`src/rtl/pipelined_addsub.sv`:
```
// Segment-pipelined add/subtract: the carry chain is cut into NUM_SEGMENTS
// registered slices behind a stallable valid/ready shift pipeline.

module addsub_seg #(
  parameter int IN_W  = 4,
  parameter int OUT_W = IN_W + 1,
  parameter int SEG_W = 2,
  parameter int SEG   = 0,
  parameter bit LAST  = 1'b1
) (
  input  logic             clk,
  input  logic             rst_n,
  input  logic             advance,
  input  logic             vld_i,
  input  logic [IN_W-1:0]  a_i,
  input  logic [IN_W-1:0]  b_i,
  input  logic             c_i,
  input  logic             sub_i,
  input  logic [OUT_W-1:0] r_i,
  output logic             vld_o,
  output logic [IN_W-1:0]  a_o,
  output logic [IN_W-1:0]  b_o,
  output logic             c_o,
  output logic             sub_o,
  output logic [OUT_W-1:0] r_o
);
  logic [SEG_W:0]   seg_sum;
  logic [OUT_W-1:0] r_nxt;

  always_comb begin
    seg_sum = {1'b0, a_i[SEG*SEG_W +: SEG_W]} + {1'b0, b_i[SEG*SEG_W +: SEG_W]}
            + (SEG_W+1)'(c_i);
    r_nxt = r_i;
    r_nxt[SEG*SEG_W +: SEG_W] = seg_sum[SEG_W-1:0];
    // Sub: the inverted zero-extension of in2 contributes a 1 at the top bit.
    if (LAST) r_nxt[IN_W] = sub_i ^ seg_sum[SEG_W];
  end

  always_ff @(posedge clk or negedge rst_n) begin
    if (!rst_n) begin
      vld_o <= 1'b0;
      a_o   <= '0;
      b_o   <= '0;
      c_o   <= 1'b0;
      sub_o <= 1'b0;
      r_o   <= '0;
    end else if (advance) begin
      vld_o <= vld_i;
      a_o   <= a_i;
      b_o   <= b_i;
      c_o   <= seg_sum[SEG_W];
      sub_o <= sub_i;
      r_o   <= r_nxt;
    end
  end
endmodule

module pipelined_addsub #(
  parameter int IN_DATAWIDTH  = 4,
  parameter int OUT_DATAWIDTH = IN_DATAWIDTH + 1,
  parameter int NUM_SEGMENTS  = 2
) (
  input  logic                     clk,
  input  logic                     rst_n,
  input  logic                     in_valid,
  output logic                     in_ready,
  input  logic [IN_DATAWIDTH-1:0]  in1,
  input  logic [IN_DATAWIDTH-1:0]  in2,
  input  logic                     cin,
  input  logic                     sub,
  output logic                     out_valid,
  input  logic                     out_ready,
  output logic [OUT_DATAWIDTH-1:0] sum
);
  localparam int SEG_W = IN_DATAWIDTH / NUM_SEGMENTS;

  logic                                        advance;
  logic [NUM_SEGMENTS:0]                       vld_pipe;
  logic [NUM_SEGMENTS:0][IN_DATAWIDTH-1:0]     a_pipe, b_pipe;
  logic [NUM_SEGMENTS:0]                       c_pipe, sub_pipe;
  logic [NUM_SEGMENTS:0][OUT_DATAWIDTH-1:0]    r_pipe;
  logic                                        unused_tail;

  // Bubbles shift too; only an untaken result at the output stalls the chain.
  assign advance  = !out_valid || out_ready;
  assign in_ready = advance;

  assign vld_pipe[0] = in_valid;
  assign a_pipe[0]   = in1;
  assign b_pipe[0]   = sub ? ~in2 : in2;
  assign c_pipe[0]   = cin ^ sub;
  assign sub_pipe[0] = sub;
  assign r_pipe[0]   = '0;

  for (genvar k = 0; k < NUM_SEGMENTS; k++) begin : g_seg
    addsub_seg #(
      .IN_W (IN_DATAWIDTH),
      .OUT_W(OUT_DATAWIDTH),
      .SEG_W(SEG_W),
      .SEG  (k),
      .LAST (k == NUM_SEGMENTS-1)
    ) u_seg (
      .clk    (clk),
      .rst_n  (rst_n),
      .advance(advance),
      .vld_i  (vld_pipe[k]),
      .a_i    (a_pipe[k]),
      .b_i    (b_pipe[k]),
      .c_i    (c_pipe[k]),
      .sub_i  (sub_pipe[k]),
      .r_i    (r_pipe[k]),
      .vld_o  (vld_pipe[k+1]),
      .a_o    (a_pipe[k+1]),
      .b_o    (b_pipe[k+1]),
      .c_o    (c_pipe[k+1]),
      .sub_o  (sub_pipe[k+1]),
      .r_o    (r_pipe[k+1])
    );
  end

  assign out_valid   = vld_pipe[NUM_SEGMENTS];
  assign sum         = r_pipe[NUM_SEGMENTS];
  assign unused_tail = ^{a_pipe[NUM_SEGMENTS], b_pipe[NUM_SEGMENTS],
                         c_pipe[NUM_SEGMENTS], sub_pipe[NUM_SEGMENTS]};
endmodule
```
`config.mk`:
```
export PLATFORM = ihp-sg13g2
export DESIGN_NAME = pipelined_addsub
export DESIGN_NICKNAME = d
export VERILOG_FILES = /design/src/rtl/pipelined_addsub.sv
export SDC_FILE = /design/constraint.sdc
export NUM_CORES = 1
export LEC_CHECK = 0
export BUFFER_PORTS_ARGS = -buffer_cell sg13g2_buf_4
export CELL_PAD_IN_SITES_DETAIL_PLACEMENT = 1
export CELL_PAD_IN_SITES_GLOBAL_PLACEMENT = 2
export CORE_MARGIN = 20
export CORE_UTILIZATION = 34
export CTS_CLUSTER_SIZE = 4
export DETAILED_ROUTE_END_ITERATION = 6
export GPL_TIMING_DRIVEN = 0
export PLACE_DENSITY_LB_ADDON = 0.2
export SYNTH_ARGS = -nofsm -noshare
export SYNTH_HDL_FRONTEND = slang
export SYNTH_SLANG_ARGS = --single-unit
```
`constraint.sdc`:
```
create_clock -name clk -period 0.94 [get_ports clk]
set_input_delay 0.094 -clock clk [delete_from_list [all_inputs] [get_ports clk]]
set_output_delay 0.094 -clock clk [all_outputs]
set_load 0.02 [all_outputs]
```
==> results.txt <==
The flow ran to the end, and the final reports show no timing, DRC or antenna violations. The launching point of the worst reg2reg path was g_seg[0].u_seg.a_o[2]. The buffer type at the clock tree root is sg13g2_buf_2. For the number of antenna cells inserted, the log shows 0.

The sink count of the clock tree was 15; the insertion delay of the later-clocked pin in the worst-skew pair was 180 ps. Clock skew on the completed layout was measured at 4.40 ps. The average vias per placed instance was 5.42; the data required time of the worst path was 1000 ps.

Max-fanout violation count: 0. The number of endpoints failing setup at the final stage was 0; the post-synthesis sequential area ratio was 54.8%. After filler insertion, the fill cell instance count of the layout stands at 244. Via count of the first global-routing pass: 622. The critical path starts at g_seg[0].u_seg.a_o[2]. The remaining max-slew budget at the tightest pin came out at 91.1%. The total power of the final layout came out at 1.75 mW. On the worst path, the slowest cell contributes a delay of 240 ps. Row generation in the floorplan step produced 15 rows.

The Metal2 wire length is 1.24 mm. The first global-routing pass estimated 3.96 mm of wire. Net switching is 21.5% of the power.

At the end of the flow the core is filled with cells to 48.7%. The total core area was 3540 µm²; the number of DRC violations after detailed routing was 0. The run gives 0 ps as the final total negative setup slack. The post-synthesis instance total was 69.

The initial antenna violation count is 0. In this run the critical register-to-register path is captured at g_seg[1].u_seg.r_o[4]. The average size of a mapped cell was 19.4 µm². The tools report the number of buffers added by the clock tree synthesis step as 5. STA classifies the critical path startpoint as a register. The share of total power dissipated in the clock network is 14.3%. The floorplan step set the die height to 103 µm. The boundary pin count is 21. Cell family contributing the most delay on the critical path: compound AO/OA/AOI/OAI gates.

In this run the tool buffered the top-level ports with 20 buffer cells. The final critical path time including I/O delays and setup works out to 861 ps. The tools report the register-to-register path setup slack as 80 ps. The final hold violation count was 0. After synthesis the netlist holds a flip-flop and latch count of 15. The worst path uses 91.6% of the clock period.

The post-cts hold buffer count was 0; the number of design-rule violations left by the first detailed-router iteration was 12. In this run the worst hold path is classified as in2reg. Area of the die: 10600 µm².

TritonCTS built the clock tree. Worst hold path cell count: 2. Walking the worst path, the cells encountered are a21oi_1 -> nor2_1 -> o21ai_1 -> xor2_1 -> a21oi_1.

The detailed router placed 537 vias in this run. The final-report max-slew violation count was 0. For the minimum hold slack, the log shows 102 ps. The largest fanout on the critical path is 5, and the proportion of layout cells with a drive suffix above 1 is 33.3%. Across the VDD grid, the largest voltage drop is 4.75 mV. Post-CTS timing repair inserted 0 buffers for setup. The weighted congestion at the end of routability-driven global placement was 0.508; the global-route total usage across every layer was 3.61%.

The routed design uses 1.12 mm of Metal3 wire. Number of warnings issued by yosys: 1. The leakage component of the power came out at 116 nW. The total power divided by cell area is 1010 nW/µm². The distinct cell type count of the synthesized netlist is 17. The synthesis-to-layout area growth is 28.4%.

Setup repair after global routing left no endpoint under its margin. From left edge to right edge, the die measures 103 µm. The run gives 0 as the max-capacitance violation count.

The worst setup path is captured at a register. The path type of the worst setup path was reg2reg. The antenna violation net count after detailed routing came out at 0. The routed design has 2.36 mm of wire. The run gives 37.9% as the starting density of the core.

Summing all non-filler instances in the final layout gives an area of 1720 µm². Hold path endpoint: g_seg[0].u_seg.vld_o. The maximum number of pins on one net before global-route repair is 9. At the worst endpoint, the arrival time is 920 ps. The run gives 23.2% as the part of the total power dissipated in combinational logic. Summed over all nets, the switching power comes to 0.375 mW. Sequential cells burn 62.5% of the power. Once detailed placement completed, the half-perimeter wirelength came to 1.91 mm.

Summing every instance area after synthesis gives 1340 µm². The flow inserted 0 tap cells. The largest buffer count on any clock path came out at 2. The internal power of the cells totals 1.37 mW.

The H-tree generated during clock tree synthesis spans 2 levels. The cell area after placement was 1660 µm²; the global-route congestion overflow total was 0. The setup slack after placement came out at -58.0 ps. The worst hold path begins at in_valid.

After the last flow step, the layout net total stands at 114. The number of nets in the synthesized netlist is 83. For the pin with the worst max-slew slack, the measured transition is 224 ps. The tools report the highest achievable clock rate as 1160 MHz.

The CTS clock-pin slew for the worst setup and hold paths was 50 ps. Once placement completed, the tool counted placed cells totaling 93. The dominant cell type by count on the critical path was sg13g2_a21oi_1. The cell with the biggest individual delay on the critical path is sg13g2_dfrbpq_1. The buffer and inverter count on the worst path is 0, and the detailed-route wire length per cell is 23.9 µm. The final worst-path setup slack came out at 78.6 ps. The first detailed-routing pass ran for 4 iterations. Total length of routed Metal4 wires: 6 µm. The number of cell instances on the worst register-to-register path is 5, and the final cell count without fillers is 99.
## synthesized netlist by cell type (all sizes together)
master / n / area, µm²
nor3: 1 / 9.07
nand2b: 2 / 18.1
inv: 2 / 10.9
nor2b: 3 / 34.5
buf: 2 / 23.6
a21o: 1 / 12.7
dfrbpq: 15 / 735
mux2: 7 / 129
a21oi: 5 / 45.4
nand2: 6 / 43.5
nor2: 4 / 29.0
o21ai: 10 / 90.7
xnor2: 5 / 72.6
xor2: 6 / 87.1
## worst max-delay path by stage
stage / to / slack (ps) / depth (start not counted)
6_report: g_seg[1].u_seg.r_o[4] / 80 / 5
4_1_cts: g_seg[0].u_seg.a_o[2] / 6 / 5
2_1_floorplan: g_seg[0].u_seg.sub_o / 140 / 3
3_5_place_dp: g_seg[0].u_seg.a_o[2] / -60 / 5
5_1_grt: g_seg[1].u_seg.r_o[4] / 2 / 5
3_3_place_gp: g_seg[1].u_seg.r_o[4] / 100 / 5
## worst register-to-register path, stage delays in order, from the launching register on
cell	delay, ps
sg13g2_dfrbpq_1	240
sg13g2_a21oi_1	120
sg13g2_nor2_1	110
sg13g2_o21ai_1	90
sg13g2_xor2_1	110
sg13g2_a21oi_1	80
## layer usage
layer / part of all wire, % / track usage, % / up-vias
Metal1: - / - / 302
Metal5: 0 / 0 / -
Metal3: 47 / 6.13 / 2
Metal4: 0.25 / 0 / 0
Metal2: 52 / 8.60 / 233
## layout by cell type (no fill, tap or decap)
cell / synthesis / final
sg13g2_dfrbpq_1: 15 / 15
sg13g2_o21ai_1: 10 / 10
sg13g2_nand2b_1: 2 / 2
sg13g2_a21o_1: 1 / 1
sg13g2_nor2_1: 4 / 4
sg13g2_buf_1: 0 / 2
sg13g2_nor3_1: 1 / 1
sg13g2_xor2_1: 6 / 6
sg13g2_a21oi_1: 5 / 5
sg13g2_inv_1: 2 / 2
sg13g2_mux2_1: 6 / 6
sg13g2_nor2b_1: 1 / 1
sg13g2_nand2_1: 6 / 6
sg13g2_buf_2: 1 / 7
sg13g2_xnor2_1: 5 / 5
sg13g2_nor2b_2: 2 / 2
sg13g2_buf_4: 1 / 22
sg13g2_mux2_2: 1 / 1
sg13g2_inv_2: 0 / 1
## logic make-up after synthesis
| logic type | share of synthesized area [%] |
|---|---|
| AOI/OAI and AO/OA | 11.1 |
| and+or+nand+nor | 10.0 |
| DFF | 54.8 |
| xor gates and xnor gates | 11.9 |
| muxes | 9.61 |
| buffers and inverters | 2.57 |
## flip-flops by register name, summed over array words and instances (netlist names)
register	count
g_seg.u_seg.b_o	2
g_seg.u_seg.a_o	2
g_seg.u_seg.sub_o	1
g_seg.u_seg.r_o	7
g_seg.u_seg.c_o	1
g_seg.u_seg.vld_o	2
## timing repair
item / 4_1_cts / 5_1_grt
resized for setup: 1 / 3
endpoints found under the setup margin: 5 / 7
endpoints found under the hold margin: 0 / 0
cloned: 0 / 0
## power groups by stage
stage | combinational [mW] | sequential [mW] | clock (mW)
5_1_grt | 0.450 | 1.11 | 0.286
3_5_place_dp | 0.410 | 1.11 | 0
4_1_cts | 0.413 | 1.10 | 0.257
2_1_floorplan | 0.179 | 1.14 | 0
6_report | 0.405 | 1.09 | 0.249
3_3_place_gp | 0.397 | 1.10 | 0
## layout make-up
class / count / area [µm²] / share of cell area, %
clock buffer: 5 / 45.4 / 2.63
buffer: 2 / 23.6 / 1.37
multi-input combinational: 50 / 572 / 33.2
clock inverter: 1 / 5.44 / 0.316
inverter: 2 / 12.7 / 0.738
timing repair buffer: 24 / 328 / 19.1
sequential: 15 / 735 / 42.7
(Power assumes the default switching activity.)
